**config.mk**
```make
export PLATFORM = ihp-sg13g2
export DESIGN_NAME = inst_fetch_unit_flat
export DESIGN_NICKNAME = d
export VERILOG_FILES = /design/src/rtl/inst_fetch_unit_if.sv /design/src/rtl/inst_fetch_unit.sv /design/src/flat_wrapper.sv
export SDC_FILE = /design/constraint.sdc
export NUM_CORES = 1
export LEC_CHECK = 0
export BUFFER_PORTS_ARGS = -buffer_cell sg13g2_buf_2
export CAP_MARGIN = 20
export CORE_MARGIN = 30
export CORE_UTILIZATION = 45
export DETAILED_ROUTE_END_ITERATION = 8
export PLACE_DENSITY = 0.66
export SLEW_MARGIN = 30
export SYNTH_ARGS = -nofsm -noshare
export SYNTH_HDL_FRONTEND = slang
export SYNTH_SLANG_ARGS = --single-unit
```
**constraint.sdc**
```tcl
create_clock -name clk -period 3.2 [get_ports clk]
set_input_delay 0.64 -clock clk [delete_from_list [all_inputs] [get_ports clk]]
set_output_delay 0.64 -clock clk [all_outputs]
set_load 0.02 [all_outputs]
```
**src/rtl/inst_fetch_unit_if.sv**
```systemverilog
// Fetch-side bus bundle: instruction-memory request/response
// and the decode-facing valid/ready head of the fetch FIFO.
interface inst_fetch_unit_if #(
    parameter int DATA_W = 32
);
    logic              InstMem_Read;
    logic [DATA_W-1:0] InstMem_Address;
    logic              InstMem_Ready;
    logic [DATA_W-1:0] inst1_in;
    logic [DATA_W-1:0] inst2_in;
    logic              dec_valid;
    logic              dec_ready;
    logic [DATA_W-1:0] dec_PC;
    logic [DATA_W-1:0] dec_inst1;
    logic [DATA_W-1:0] dec_inst2;
    logic              dec_pred_taken;

    modport master (
        output InstMem_Read,
        output InstMem_Address,
        input  InstMem_Ready,
        input  inst1_in,
        input  inst2_in,
        output dec_valid,
        input  dec_ready,
        output dec_PC,
        output dec_inst1,
        output dec_inst2,
        output dec_pred_taken
    );

    modport slave (
        input  InstMem_Read,
        input  InstMem_Address,
        output InstMem_Ready,
        output inst1_in,
        output inst2_in,
        input  dec_valid,
        output dec_ready,
        input  dec_PC,
        input  dec_inst1,
        input  dec_inst2,
        input  dec_pred_taken
    );
endinterface

```
**src/rtl/inst_fetch_unit.sv**
```systemverilog
// Dual-issue fetch engine: one outstanding pair request,
// predictor/redirect PC steering, small pair FIFO to decode.
module inst_fetch_unit #(
    parameter int                DATA_W     = 32,
    parameter int                FIFO_DEPTH = 4,
    parameter logic [DATA_W-1:0] RESET_PC   = '0
) (
    input  logic                clk,
    input  logic                rst,
    inst_fetch_unit_if.master   bus,
    input  logic                Inst1_maybe_Branch,
    input  logic                Inst2_maybe_Branch,
    input  logic                Pre_Take,
    input  logic [DATA_W-1:0]   Pre_PC,
    input  logic                Redirect,
    input  logic [DATA_W-1:0]   Redirect_PC
);
    localparam int PW = (FIFO_DEPTH > 1) ? $clog2(FIFO_DEPTH) : 1;
    localparam int CW = PW + 1;
    localparam logic [CW-1:0] DEPTH_C = CW'(FIFO_DEPTH);
    localparam logic [DATA_W-1:0] STEP = DATA_W'(8);

    typedef enum logic [1:0] {
        IDLE,
        REQ,
        DROP
    } state_e;

    typedef struct packed {
        logic [DATA_W-1:0] pc;
        logic [DATA_W-1:0] i1;
        logic [DATA_W-1:0] i2;
        logic              tk;
    } ent_t;

    state_e            state_q;
    logic              read_q;
    logic [DATA_W-1:0] pc_q;
    logic [DATA_W-1:0] tgt_q;

    ent_t              mem_q [FIFO_DEPTH];
    logic [PW-1:0]     wr_q;
    logic [PW-1:0]     rd_q;
    logic [CW-1:0]     count_q;
    logic [CW-1:0]     count_d;

    logic              xfer;
    logic              taken;
    logic              push;
    logic              pop;
    ent_t              head;
    ent_t              new_ent;

    // Inst2 branches are never predicted; the hint is accepted but unused.
    logic              unused_inst2_br;
    assign unused_inst2_br = Inst2_maybe_Branch;

    assign xfer  = read_q & bus.InstMem_Ready;
    assign taken = Inst1_maybe_Branch & Pre_Take;
    assign push  = (state_q == REQ) & xfer & ~Redirect
                 & (count_q < DEPTH_C);
    assign pop   = (count_q != '0) & bus.dec_ready & ~Redirect;

    assign new_ent.pc = pc_q;
    assign new_ent.i1 = bus.inst1_in;
    assign new_ent.i2 = bus.inst2_in;
    assign new_ent.tk = taken;

    assign head = mem_q[rd_q];

    assign bus.InstMem_Read    = read_q;
    assign bus.InstMem_Address = pc_q;
    assign bus.dec_valid       = (count_q != '0);
    assign bus.dec_PC          = head.pc;
    assign bus.dec_inst1       = head.i1;
    assign bus.dec_inst2       = head.i2;
    assign bus.dec_pred_taken  = head.tk;

    // Occupancy after this edge; a redirect empties the buffer.
    always_comb begin
        count_d = count_q;
        if (Redirect) begin
            count_d = '0;
        end else begin
            count_d = count_q + CW'(push) - CW'(pop);
        end
    end

    // Pair FIFO storage and pointers; cleared on redirect.
    always_ff @(posedge clk or negedge rst) begin
        if (!rst) begin
            wr_q    <= '0;
            rd_q    <= '0;
            count_q <= '0;
            for (int i = 0; i < FIFO_DEPTH; i++) begin
                mem_q[i] <= '0;
            end
        end else if (Redirect) begin
            wr_q    <= '0;
            rd_q    <= '0;
            count_q <= '0;
        end else begin
            if (push) begin
                mem_q[wr_q] <= new_ent;
                wr_q        <= wr_q + PW'(1);
            end
            if (pop) begin
                rd_q <= rd_q + PW'(1);
            end
            count_q <= count_d;
        end
    end

    // Fetch FSM: owns the request flag, fetch PC and redirect target.
    always_ff @(posedge clk or negedge rst) begin
        if (!rst) begin
            state_q <= IDLE;
            read_q  <= 1'b0;
            pc_q    <= RESET_PC;
            tgt_q   <= RESET_PC;
        end else begin
            unique case (state_q)
                IDLE: begin
                    if (Redirect) begin
                        pc_q    <= Redirect_PC;
                        state_q <= REQ;
                        read_q  <= 1'b1;
                    end else if (count_q < DEPTH_C) begin
                        state_q <= REQ;
                        read_q  <= 1'b1;
                    end
                end
                REQ: begin
                    if (Redirect) begin
                        if (xfer) begin
                            pc_q <= Redirect_PC;
                        end else begin
                            state_q <= DROP;
                            tgt_q   <= Redirect_PC;
                        end
                    end else if (xfer) begin
                        pc_q <= taken ? Pre_PC : pc_q + STEP;
                        if (count_d >= DEPTH_C) begin
                            state_q <= IDLE;
                            read_q  <= 1'b0;
                        end
                    end
                end
                DROP: begin
                    if (xfer) begin
                        state_q <= REQ;
                        pc_q    <= Redirect ? Redirect_PC : tgt_q;
                    end else if (Redirect) begin
                        tgt_q <= Redirect_PC;
                    end
                end
                default: begin
                    state_q <= IDLE;
                    read_q  <= 1'b0;
                end
            endcase
        end
    end
endmodule

```
**src/flat_wrapper.sv**
```systemverilog
// flat-port wrapper written by rule: the top's interface ports become plain ports
module inst_fetch_unit_flat 
#(
    parameter int                DATA_W     = 32,
    parameter int                FIFO_DEPTH = 4,
    parameter logic [DATA_W-1:0] RESET_PC   = '0
)
  (clk, rst, Inst1_maybe_Branch, Inst2_maybe_Branch, Pre_Take, Pre_PC, Redirect, Redirect_PC, bus_InstMem_Read, bus_InstMem_Address, bus_InstMem_Ready, bus_inst1_in, bus_inst2_in, bus_dec_valid, bus_dec_ready, bus_dec_PC, bus_dec_inst1, bus_dec_inst2, bus_dec_pred_taken);
  inst_fetch_unit_if #(.DATA_W(DATA_W)) bus_i ();
  input  logic clk;
  input  logic rst;
  input  logic Inst1_maybe_Branch;
  input  logic Inst2_maybe_Branch;
  input  logic Pre_Take;
  input  logic [DATA_W-1:0] Pre_PC;
  input  logic Redirect;
  input  logic [DATA_W-1:0] Redirect_PC;
  output wire logic [$bits(bus_i.InstMem_Read)-1:0] bus_InstMem_Read;
  output wire logic [$bits(bus_i.InstMem_Address)-1:0] bus_InstMem_Address;
  input wire logic [$bits(bus_i.InstMem_Ready)-1:0] bus_InstMem_Ready;
  input wire logic [$bits(bus_i.inst1_in)-1:0] bus_inst1_in;
  input wire logic [$bits(bus_i.inst2_in)-1:0] bus_inst2_in;
  output wire logic [$bits(bus_i.dec_valid)-1:0] bus_dec_valid;
  input wire logic [$bits(bus_i.dec_ready)-1:0] bus_dec_ready;
  output wire logic [$bits(bus_i.dec_PC)-1:0] bus_dec_PC;
  output wire logic [$bits(bus_i.dec_inst1)-1:0] bus_dec_inst1;
  output wire logic [$bits(bus_i.dec_inst2)-1:0] bus_dec_inst2;
  output wire logic [$bits(bus_i.dec_pred_taken)-1:0] bus_dec_pred_taken;
  assign bus_InstMem_Read = bus_i.InstMem_Read;
  assign bus_InstMem_Address = bus_i.InstMem_Address;
  assign bus_i.InstMem_Ready = bus_InstMem_Ready;
  assign bus_i.inst1_in = bus_inst1_in;
  assign bus_i.inst2_in = bus_inst2_in;
  assign bus_dec_valid = bus_i.dec_valid;
  assign bus_i.dec_ready = bus_dec_ready;
  assign bus_dec_PC = bus_i.dec_PC;
  assign bus_dec_inst1 = bus_i.dec_inst1;
  assign bus_dec_inst2 = bus_i.dec_inst2;
  assign bus_dec_pred_taken = bus_i.dec_pred_taken;
  inst_fetch_unit #(.DATA_W(DATA_W), .FIFO_DEPTH(FIFO_DEPTH), .RESET_PC(RESET_PC)) u_core (.clk(clk), .rst(rst), .bus(bus_i), .Inst1_maybe_Branch(Inst1_maybe_Branch), .Inst2_maybe_Branch(Inst2_maybe_Branch), .Pre_Take(Pre_Take), .Pre_PC(Pre_PC), .Redirect(Redirect), .Redirect_PC(Redirect_PC));
endmodule
```
# == Yosys cells after proc, flatten, opt, wreduce, memory -nomap -nowiden ==
# Cells that the tools add are included.
# classes
n_addsub,5
n_lt_le_gt_ge,5
eq_ne,14
mux,38
bitwise_logic,11
reduce_logical,12
# op_table
operator,count
388-bit bitwise mux,1
32-bit 2-to-1 mux,10
97-bit 2-to-1 mux,3
97-bit binary-select mux with 2-bit select,1
97-bit demux with 2-bit select,1
32-bit case mux with 3 select lines,1
32-bit case mux with 2 select lines,1
32-bit by 4-bit adder with 32-bit output (second input constant),1
2-bit 2-to-1 mux,11
2-bit inequality test (second input constant),6
5-bit AND reduction,2
3-bit greater-or-equal comparator (second input constant),3
4-bit AND reduction,2
1-bit bitwise AND,7
3-bit 2-to-1 mux,2
3-bit by 2-bit inequality test with 1-bit output (second input constant),2
3-bit inequality test (second input constant),2
2-bit inverter with 3-bit output,2
2-bit case mux with 3 select lines,1
2-bit nonzero test,3
3-bit nonzero test,2
1-bit 2-to-1 mux,5
2-bit by 1-bit adder with 2-bit output (second input constant),2
2-bit by 1-bit inequality test with 1-bit output (second input constant),2
11 further kinds,12
# word_totals
ff_bits,462
wordCells,108

# == Longest topological paths before layout ==
# Gate-level depths: netlist of run 1.
# depth
word_depth,12
mapped_depth,11

# == Worst setup path after synthesis of run 1 ==
# No wires, ideal clock.
# synth_timing
kind,register to output
from,register u_core.rd_q[0]
to,output bus_dec_PC[22]
arrival_ns,1.144
required_ns,2.560
path_slack_ns,1.416
path_stages_with_launch,5
path_buffers,3
cell_sequence,dfrbpq_1 buf_1 buf_2 buf_1 mux4_1
# synth_via
elab_chain_cells,4
# synth_lines
element,line_no,source
from (decl),inst_fetch_unit.sv:43,logic [PW-1:0] rd_q;
from (signal assigned),inst_fetch_unit.sv:108,rd_q <= rd_q + PW'(1);
2-bit inverter with 3-bit output (not written as such),inst_fetch_unit.sv:69,assign head = mem_q[rd_q];
97-bit binary-select mux with 2-bit select,inst_fetch_unit.sv:69,
97-bit 2-to-1 mux (not written as such) (2 in a row),inst_fetch_unit.sv:69,
to (decl),flat_wrapper.sv:25,output wire logic [$bits(bus_i.dec_PC)-1:0] bus_dec_PC;
# No other way between the ends. The select of a mux whose other input is x is not followed.

# == Worst setup path after layout of run 1 ==
# layout_timing
from,register u_core.rd_q[0]
to,output bus_dec_inst2[2]
# layout_via
elab_chain_cells,4
# layout_lines
element,line_no,source
2-bit inverter with 3-bit output (not written as such),inst_fetch_unit.sv:69,
97-bit binary-select mux with 2-bit select,inst_fetch_unit.sv:69,
97-bit 2-to-1 mux (not written as such) (2 in a row),inst_fetch_unit.sv:69,
to (decl),flat_wrapper.sv:27,output wire logic [$bits(bus_i.dec_inst2)-1:0] bus_dec_inst2;
# No other way between the ends. The select of a mux whose other input is x is not followed.

==> results of run 1 <==
==> cells in the mapped netlist, types with 2 or more instances <==
master           count  area, µm²
sg13g2_a21o_1       10        127
sg13g2_a21oi_1      26        236
sg13g2_a221oi_1     26        377
sg13g2_a22oi_1      21        228
sg13g2_and2_1       14        127
sg13g2_and3_1       12        152
sg13g2_and4_1        2       29.0
sg13g2_buf_1        69        501
sg13g2_buf_16        5        227
sg13g2_buf_2        39        354
sg13g2_buf_4        28        406
sg13g2_buf_8        15        354
sg13g2_dfrbpq_1    462      22600
sg13g2_inv_1        19        103
sg13g2_mux2_1      429       7780
sg13g2_mux4_1       97       3700
sg13g2_nand2_1      46        334
sg13g2_nand2b_1     13        118
sg13g2_nand3_1      15        136
sg13g2_nand3b_1      5       63.5
sg13g2_nand4_1      14        152
sg13g2_nor2_1       37        269
sg13g2_nor2b_1      10       90.7
sg13g2_nor2b_2       2       25.4
sg13g2_nor3_1       12        109
sg13g2_nor3_2        2       32.7
sg13g2_nor4_2        2       43.5
sg13g2_o21ai_1      63        572
sg13g2_or2_1         2       18.1
sg13g2_or4_1         2       29.0
sg13g2_xor2_1        4       58.1
==> placed cells by master (no fill, tap or decap), drive strengths merged, types with 14 or more instances in the layout <==
cell / netlist / final
nand4: 14 / 14
a21oi: 26 / 26
buf: 156 / 588
o21ai: 63 / 63
and2: 14 / 14
nor2: 37 / 37
mux4: 97 / 97
dfrbpq: 462 / 462
inv: 19 / 20
nand3: 15 / 15
a22oi: 21 / 21
nor3: 14 / 14
nand2: 47 / 47
a221oi: 26 / 26
mux2: 429 / 429
==> kinds of logic (layout without fill, tap and decap cells) <==
| kind of cell | count (synthesis) | after routing | synth area share (%) |
|---|---|---|---|
| buf+inv | 175 | 608 | 4.93 |
| xor+xnor | 5 | 5 | 0.184 |
| flops | 462 | 462 | 57.4 |
| compound gates | 146 | 146 | 3.90 |
| mux | 526 | 526 | 29.1 |
| simple gates | 193 | 193 | 4.48 |
==> worst max-delay path by stage <==
stage,start,endpoint
2_1_floorplan,u_core.rd_q[0],bus_dec_PC[22]
3_3_place_gp,bus_InstMem_Ready,u_core.mem_q[293]
3_5_place_dp,bus_InstMem_Ready,u_core.mem_q[311]
4_1_cts,u_core.rd_q[0],bus_dec_PC[23]
5_1_grt,u_core.rd_q[0],bus_dec_PC[23]
6_report,u_core.rd_q[0],bus_dec_inst2[2]
==> power breakdown <==
| part | internal [W] | switching (W) | total [W] |
|---|---|---|---|
| Sequential | 0.0105 | 0.000768 | 0.0113 |
| Combinational | 0.00239 | 0.00223 | 0.00462 |
| Clock | 0.00367 | 0.00178 | 0.00545 |
| Total | 0.0166 | 0.00477 | 0.0213 |
==> per-layer routing <==
layer,vias to the layer above,track usage (%)
Metal5,-,0
Metal4,2,0.0399
Metal3,207,15.3
Metal2,6651,16.9
Metal1,6884,-
==> sequential cells by signal, indices dropped and copies added (netlist names) <==
signal / count
u_core.bus.InstMem_Read: 1
u_core.mem_q: 388
u_core.rd_q: 2
u_core.tgt_q: 32
u_core.state_q: 2
u_core.count_q: 3
u_core.bus.InstMem_Address: 32
u_core.wr_q: 2
==> stage by stage <==
| step | total power [W] | instance area (µm²) | hold WS (ps) | cells | setup WS [ps] |
|---|---|---|---|---|---|
| after detailed placement | 0.0160 | 41900 | 281 | 1858 | 650 |
| after global routing | 0.0221 | 45600 | 304 | 1940 | 580 |
| after global placement | 0.0159 | 41900 | 276 | 1858 | 720 |
| after floorplan | 0.0143 | 39400 | 262 | 1507 | 1420 |
| final | 0.0213 | 45600 | 288 | 1940 | 747 |
| after CTS | 0.0214 | 45600 | 288 | 1940 | 667 |
==> area by class of cell <==
type	count	area, µm²
fillers	4428	41600
flip-flops and latches	462	22600
multi-input cells	870	14900
repair buffers	507	4290
clock buffers	81	3670
inverters	19	103
clock inverters	1	7.26
==> critical path, delay by kind of cell (launching register included) <==
family   cells  cell delay, ps
buf+inv      3             800
mux          1             360
flops        1             340
==> impl_metrics.yaml, run 1 <==
worst_setup_path:
  rr_startpoint: "u_core.state_q[0]"
  critical_path_class: "reg -> out"
  crit_arrival_ps: 1810
  end_kind: "output pin"
  ff2ff_path_depth: 8
  max_stage_delay_ps: 410
  cp.required_ps: 2560
  cp_max_fo: 8
  cp_slowest_cell: "sg13g2_buf_1"
  cp_dominant_cell_by_count: "sg13g2_buf_2"
  path_cells: "buf_2 > buf_1 > mux4_1 > buf_2"
  reg2reg_setup_slack_ps: 930
  timing.critical_path.from_type: "flop"
  timing.rr.end: "u_core.mem_q[354]"
logic_synthesis:
  post_synth.cell_area_avg_um2: 26.2
  yosysSeqAreaShare_pct: 57.4
  ys_seq_elements: 462
  synth-main-ff-cell: "sg13g2_dfrbpq_1"
  synthesis.nets: 1643
  yosys_warnings: 1
  post_synth_num_cell_types: 35
  netlist_instances: 1507
  mappedNetlistArea_um2: 39400
global_routing:
  grt_start_max_net_pins: 17
  grt_antenna_before_repair: 0
  global_route_wire_length_before_repair_um: 119000
  vias_in_the_first_global_route: 15500
  globalRouteTotalUtil_pct: 8.06
  overflow: 0
power:
  peakVddDrop_v: 0.00755
  power.leakage_nw: 2960
  p_per_area_nw_per_um2: 468
detailed_routing:
  detailroute.wirelength.metal4_um: 1050
  routed_wl_um: 79700
  wl_metal2_um: 36500
  routed_wire_length_per_instance_um: 41.1
  vias_per_cell: 7.08
  drt_iter0_drc: 545
  via_count: 13700
  drc: 0
  drt_first_pass_iters: 4
  final_antenna_net_count: 0
  detailroute.wirelength.metal3_um: 42100
  dr.max_layer_used: "Metal5"
cts:
  clock_tree.htree_level_count: 4
  cts.sink_count: 462
  clk_pin_slew_worst_paths_ps: 20
  worstSkewPairLatency_ps: 320
  cts-hold-fix-buffers: 0
  maximum_clock_insertion_buffer_count: 3
  post-cts-setup-buffers: 0
  tritoncts.num_buffers: 75
  clockRootBuffer: "sg13g2_buf_16"
  post_cts_resize_count: 0
  clock_tree_from_tritoncts: "done"
die:
  design.portCount: 267
  dieWidth_um: 356
  tap_cells: 0
  floorplan.initialDensity_pct: 45.2
  core_area_um2: 87200
  core.rowCount: 78
  die_height_um: 356
  floorplan.die_area_um2: 127000
worst_hold_path:
  hp-class: "reg -> reg"
  hold_path_depth: 2
  hold_path_end: "u_core.mem_q[73]"
  hold_path.startpoint: "u_core.mem_q[73]"
finish:
  layout-drive-gt1-share_pct: 20.0
  n_antenna_cell: 0
  synthToLayoutAreaGrowth_pct: 15.6
  final_cell_utilization_of_the_core_pct: 52.3
  design.final.nets: 2071
sta:
  max_freq_ghz: 0.408
  maxSlewViolCount: 0
  finalHoldViolCount: 0
  pins_over_their_fanout_limit: 1
  final_min_period_over_clock_period_pct: 76.6
  grt_setup_unrepaired: "false"
  timing.final.crit_period_ps: 2450
  max-slew-margin-rel_pct: 82.4
  final.setup_skew_ps: 7.53
  report.final.setup_viol: 0
  tns_ps: 0
  worst-slew-pin-transition_ps: 442
job:
  max_cap_viols: 0
placement:
  hpwlAfterDp_um: 61600
  io_buffers: 265
  gpl.final_weighted_congestion: 0.572
status:
  failed_checks: "max-fanout violations"
  status: "finished, violations left"
Power figures use the tool's default switching activity.
==> run 2: changes to the inputs <==
ABC_AREA = 1   (was default)
PLACE_DENSITY = 0.68   (was 0.66)
clock period = 2.2 ns   (was 3.2 ns; I/O delays follow)
==> run 2 against run 1 <==
Effect of this change: the flow still finishes with violations (max-fanout violations); sequential share of layout area fell by 1.4 points; final cell count grew 56%; non-clock buffer count up 163; critical path type unchanged; clock skew grew 4.5 ps; critical path depth rose by 3; largest cell class unchanged; highest routed layer unchanged.
==> impl_metrics.yaml, run 2 <==
detailed_routing:
  routed_wl_um: 89200
  vias_per_cell: 6.34
  drc: 0
  via_count: 19200
  final_antenna_net_count: 0
  drt_iter0_drc: 1087
  drt_first_pass_iters: 4
  dr.max_layer_used: "Metal5"
  routed_wire_length_per_instance_um: 29.4
  detailroute.wirelength.metal4_um: 2190
  wl_metal2_um: 40800
  detailroute.wirelength.metal3_um: 46000
cts:
  clock_tree.htree_level_count: 4
  tritoncts.num_buffers: 75
  clockRootBuffer: "sg13g2_buf_16"
  maximum_clock_insertion_buffer_count: 3
  cts.sink_count: 462
  clk_pin_slew_worst_paths_ps: 20
  clock_tree_from_tritoncts: "done"
  worstSkewPairLatency_ps: 330
worst_setup_path:
  cp_slowest_cell: "sg13g2_dfrbpq_2"
  path_cells: "buf_2 > buf_2 > buf_1 > buf_1 > a21oi_1 > a22oi_1 > buf_2"
  cp.required_ps: 1760
  critical_path_class: "reg -> out"
  crit_arrival_ps: 1590
  max_stage_delay_ps: 240
  timing.rr.end: "u_core.mem_q[157]"
  cp_dominant_cell_by_count: "sg13g2_buf_2"
  timing.critical_path.from_type: "flop"
  reg2reg_setup_slack_ps: 220
  end_kind: "output pin"
  cp_max_fo: 7
  ff2ff_path_depth: 11
  rr_startpoint: "u_core.state_q[0]"
worst_hold_path:
  hp-class: "reg -> reg"
  hold_path_end: "u_core.mem_q[144]"
  hold_path.startpoint: "u_core.mem_q[144]"
  hold_path_depth: 2
finish:
  max_reg_flops: 388
  design.final.nets: 3161
  n_antenna_cell: 0
  synthToLayoutAreaGrowth_pct: 19.5
  layout.cells.most_common_list: "sg13g2_nand2_1 (664), sg13g2_dfrbpq_1 (461), sg13g2_o21ai_1 (439)"
  layout-drive-gt1-share_pct: 14.1
  stdcell_count: 3030
  regMostFlops: "u_core.mem_q"
  layout.cells.most_common: "sg13g2_nand2_1"
global_routing:
  grt_start_max_net_pins: 17
  vias_in_the_first_global_route: 19700
  overflow: 0
  globalRouteTotalUtil_pct: 8.97
  grt_antenna_before_repair: 0
  global_route_wire_length_before_repair_um: 136000
logic_synthesis:
  synthesis.nets: 2611
  post_synth_num_cell_types: 31
  post_synth.cell_area_avg_um2: 15.9
  netlist_instances: 2475
  yosys_warnings: 1
  yosys.area.top_type: "sg13g2_dfrbpq_1"
  yosysSeqAreaShare_pct: 57.6
  synth_top_area_share_pct: 57.6
  mappedNetlistArea_um2: 39300
  synth-main-ff-cell: "sg13g2_dfrbpq_1"
  synth.top_cells.by_count: "sg13g2_nand2_1 (664), sg13g2_dfrbpq_1 (462), sg13g2_o21ai_1 (439), sg13g2_a21oi_1 (253), sg13g2_inv_1 (161)"
  post-synth-top-count-cell: "sg13g2_nand2_1"
  synth.top_cells.by_area: "sg13g2_dfrbpq_1 (58%), sg13g2_nand2_1 (12%), sg13g2_o21ai_1 (10%), sg13g2_a21oi_1 (5.8%), sg13g2_a22oi_1 (3.5%)"
  ys_seq_elements: 462
die:
  floorplan.initialDensity_pct: 45.2
  core.rowCount: 78
  tap_cells: 0
  die_height_um: 355
  core_area_um2: 86900
  design.portCount: 267
  dieWidth_um: 355
  floorplan.die_area_um2: 126000
sta:
  timing.final.crit_period_ps: 2030
  hold_ws_ps: 286
  grt_setup_unrepaired: "false"
  report.final.setup_viol: 0
  final_min_period_over_clock_period_pct: 92.3
  setup_slack_ps: 169
  worst-slew-pin-transition_ps: 386
  final.setup_skew_ps: 12.1
  tns_ps: 0
  finalHoldViolCount: 0
  max-slew-margin-rel_pct: 84.6
  max_freq_ghz: 0.492
  pins_over_their_fanout_limit: 1
  maxSlewViolCount: 0
placement:
  hpwlAfterDp_um: 70100
  gpl.final_weighted_congestion: 0.571
  placed_cells_incl_taps: 2946
  io_buffers: 265
  placement.setup.worst_slack_ps: 23.1
power:
  power.share.switching_pct: 14.4
  finalPower_w: 0.0197
  switch_pwr_w: 0.00284
  p_per_area_nw_per_um2: 419
  power.leakage_nw: 2790
  peakVddDrop_v: 0.0145
  pwr-share-clk_pct: 40.2
  sequentialPowerShare_pct: 57.7
  internal_power_w: 0.0168
  power.combinational.fraction_pct: 2.0
status:
  failed_checks: "max-fanout violations"
  status: "finished, violations left"
job:
  max_cap_viols: 0
==> run 2: worst max-delay path, delay by kind of cell (launching register included) <==
| kind | cells | cell delay, ps |
|---|---|---|
| buffers and inverters | 5 | 730 |
| flip-flops | 1 | 240 |
| AO/OA/AOI/OAI | 2 | 290 |
==> run 2: final cells by class <==
class                      instances  area (µm²)
fill                            4736       40000
sequential                       462       22600
multi-input combinational       1651       14100
timing repair buffer             670        5590
clock buffer                      81        3670
inverter                         165         913
clock inverter                     1        7.26
==> run 2: worst max path at each step <==
stage / startpoint / endpoint / slack (ps) / cells past startpoint
6_report: u_core.rd_q[0] / bus_dec_PC[21] / 170 / 7
5_1_grt: u_core.rd_q[0] / bus_dec_PC[27] / 2 / 7
4_1_cts: u_core.rd_q[1] / bus_dec_inst1[15] / 8 / 7
3_5_place_dp: Redirect / u_core.mem_q[157] / 20 / 12
3_3_place_gp: Redirect / u_core.mem_q[143] / 180 / 11
2_1_floorplan: Redirect / u_core.mem_q[292] / 600 / 13
==> run 2: power by group through the flow <==
stage / Combinational, W / Sequential (W) / Clock (W)
3_3_place_gp: 0.000384 / 0.0114 / 0
2_1_floorplan: 0.000116 / 0.0114 / 0
6_report: 0.000399 / 0.0113 / 0.00790
4_1_cts: 0.000397 / 0.0113 / 0.00798
5_1_grt: 0.000438 / 0.0113 / 0.00829
3_5_place_dp: 0.000394 / 0.0114 / 0
==> run 2: stage by stage <==
stage	utilization, %	area, µm²
6_report	54.0	46900
5_1_grt	54.0	46900
4_1_cts	54.0	46900
3_5_place_dp	49.7	43200
3_3_place_gp	49.7	43200
2_1_floorplan	-	39300
==> run 2: routing by layer <==
| layer | GRT usage [%] | vias up |
|---|---|---|
| Metal5 | 0.0699 | - |
| Metal4 | 0.0566 | 14 |
| Metal3 | 16.6 | 419 |
| Metal2 | 19.3 | 8983 |
| Metal1 | - | 9801 |
==> run 2: kinds of logic after synthesis <==
kind of cell    synth area share (%)
xor+xnor                       0.185
buf+inv                         6.42
mux                           0.0462
compound gates                  20.2
flops                           57.6
simple gates                    15.5
==> run 2: what timing repair did <==
item                                    in CTS  in global routing
hold buffers                                 0                  0
pin swaps                                    0                  1
setup buffers                                0                  2
endpoints found under the setup margin      23                 36
gates resized for setup                      7                 10
==> run 3: changes to the inputs <==
CORE_MARGIN = default   (was 30)
HOLD_SLACK_MARGIN = 0.1   (was default)
==> run 3 against run 2 <==
Effect of this change: the run still ends with max-fanout violations unresolved; hold slack got worse by 1.4 ps; global-route usage increased by 1.1 points; count of clock-buffer cells in the layout unchanged; final cell count decreased by 0.66%; clock skew decreased by 3.7 ps; register-to-register slack improved by 60 ps; sequential power about the same; clock power increased by 0.9%; flip-flop and latch count unchanged; sequential share of layout area increased by 0.20 points; wire length decreased by 3.6%.
==> impl_metrics.yaml, run 3 (same netlist as run 2, synthesis figures left out) <==
sta:
  max_freq_ghz: 0.498
  max-slew-margin-rel_pct: 83.8
  grt_setup_unrepaired: "false"
  report.final.setup_viol: 0
  tns_ps: 0
  setup_slack_ps: 192
  maxSlewViolCount: 0
  worst-slew-pin-transition_ps: 406
  timing.final.crit_period_ps: 2010
  finalHoldViolCount: 0
  final_min_period_over_clock_period_pct: 91.3
  final.setup_skew_ps: 8.36
  pins_over_their_fanout_limit: 1
placement:
  hpwlAfterDp_um: 65600
  placed_cells_incl_taps: 2928
  gpl.final_weighted_congestion: 0.558
  placement.setup.worst_slack_ps: 219
  io_buffers: 265
die:
  design.portCount: 267
  tap_cells: 0
  floorplan.die_area_um2: 109000
  core.rowCount: 77
  die_height_um: 330
  dieWidth_um: 330
  floorplan.initialDensity_pct: 45.8
  core_area_um2: 85800
power:
  power.leakage_nw: 2720
  p_per_area_nw_per_um2: 422
  peakVddDrop_v: 0.00774
finish:
  layout-drive-gt1-share_pct: 13.6
  n_antenna_cell: 0
  multi_input_comb_area_um2: 14100
  layout.cells.most_common_list: "sg13g2_nand2_1 (664), sg13g2_dfrbpq_1 (462), sg13g2_o21ai_1 (439)"
  regMostFlops: "u_core.mem_q"
  fill_cells: 4710
  max_reg_flops: 388
  design.final.nets: 3141
  final_cell_utilization_of_the_core_pct: 54.5
  synthToLayoutAreaGrowth_pct: 19.0
  stdcell_count: 3010
  area.sequential_um2: 22600
  layout.cells.most_common: "sg13g2_nand2_1"
worst_setup_path:
  rr_startpoint: "u_core.bus.InstMem_Address[3]"
  path_cells: "buf_1 > buf_2 > buf_1 > buf_2 > a21oi_1 > a22oi_1 > buf_2"
  end_kind: "output pin"
  cp_slowest_cell: "sg13g2_dfrbpq_1"
  crit_arrival_ps: 1570
  max_stage_delay_ps: 280
  reg2reg_setup_slack_ps: 280
  timing.rr.end: "u_core.bus.InstMem_Address[31]"
  cp.required_ps: 1760
  cp_max_fo: 8
  timing.critical_path.from_type: "flop"
  critical_path_class: "reg -> out"
  ff2ff_path_depth: 11
  cp_dominant_cell_by_count: "sg13g2_buf_2"
job:
  max_cap_viols: 0
worst_hold_path:
  hp-class: "reg -> reg"
  hold_path.startpoint: "u_core.mem_q[129]"
  hold_path_end: "u_core.mem_q[129]"
  hold_path_depth: 2
status:
  status: "finished, violations left"
  failed_checks: "max-fanout violations"
detailed_routing:
  via_count: 19300
  routed_wire_length_per_instance_um: 28.6
  routed_wl_um: 86000
  drc: 0
  vias_per_cell: 6.41
  drt_iter0_drc: 955
  final_antenna_net_count: 0
  drt_first_pass_iters: 7
cts:
  clk_pin_slew_worst_paths_ps: 20
  cts.sink_count: 462
  tritoncts.num_buffers: 75
  clock_tree_from_tritoncts: "done"
  cts-hold-fix-buffers: 0
  worstSkewPairLatency_ps: 320
  post-cts-setup-buffers: 0
  maximum_clock_insertion_buffer_count: 3
  clockRootBuffer: "sg13g2_buf_16"
  clock_tree.htree_level_count: 4
global_routing:
  grt_antenna_before_repair: 0
  overflow: 0
  vias_in_the_first_global_route: 19800
  global_route_wire_length_before_repair_um: 133000
  globalRouteTotalUtil_pct: 10.1
  grt_start_max_net_pins: 17
==> run 3: cell types whose count changed in the layout (fill, tap and decap cells not counted) <==
cell	delta
sg13g2_dfrbpq_1	+1
sg13g2_inv_2	-1
sg13g2_buf_2	-12
sg13g2_buf_1	-3
sg13g2_buf_8	+1
sg13g2_dfrbpq_2	-1
sg13g2_inv_1	+1
sg13g2_buf_4	-6
==> run 3: area by class of cell <==
cell class                      instances  share of cell area [%]
Timing Repair Buffer                  650                    11.5
Multi-Input combinational cell       1651                    30.2
Clock inverter                          1                  0.0155
Inverter                              165                    1.95
Clock buffer                           81                    7.86
Sequential cell                       462                    48.4
==> run 3: layer usage <==
layer / share of wire (%) / global-route usage, % / wire length [µm] / vias to the layer above
Metal5: 0.053 / 0 / 46 / -
Metal2: 49 / 23.0 / 42500 / 9150
Metal3: 48 / 17.7 / 41600 / 367
Metal4: 2.1 / 0.0271 / 1840 / 5
Metal1: - / - / - / 9782
==> run 3: worst max-delay path: cells and delay by family, from the launching register on <==
kind	cells	cell delay, ps
compound gates	2	190
buf+inv	5	790
flops	1	280
==> run 3: stage by stage <==
stage	hold slack [ps]	instance area, µm²	total power [W]
final	284	46700	0.0197
after global routing	247	46700	0.0201
after CTS	257	46700	0.0198
after detailed placement	281	43000	0.0118
after global placement	277	43000	0.0118
after floorplan	268	39300	0.0116
==> run 3: timing repair <==
action | in CTS | in global routing
hold endpoints to repair | 0 | 0
resized for setup | 1 | 8
setup endpoints to repair | 1 | 24
==> run 3: worst max path at each step <==
stage | depth (start not counted) | endpoint | slack (ps) | startpoint
4_1_cts | 6 | bus_dec_inst1[2] | 40 | u_core.rd_q[0]
3_5_place_dp | 11 | u_core.mem_q[381] | 220 | bus_InstMem_Ready
2_1_floorplan | 13 | u_core.mem_q[292] | 600 | Redirect
6_report | 7 | bus_dec_inst2[3] | 190 | u_core.rd_q[0]
5_1_grt | 6 | bus_dec_inst1[16] | 2 | u_core.rd_q[1]
3_3_place_gp | 8 | u_core.bus.InstMem_Address[24] | 260 | Pre_Take
==> run 3: power by group <==
group | internal [W] | switching [W] | total [W]
Combinational | 0.000132 | 0.000266 | 0.000398
Clock | 0.00535 | 0.00262 | 0.00797
Sequential | 0.0113 | 0.0000138 | 0.0113
Total | 0.0168 | 0.00290 | 0.0197
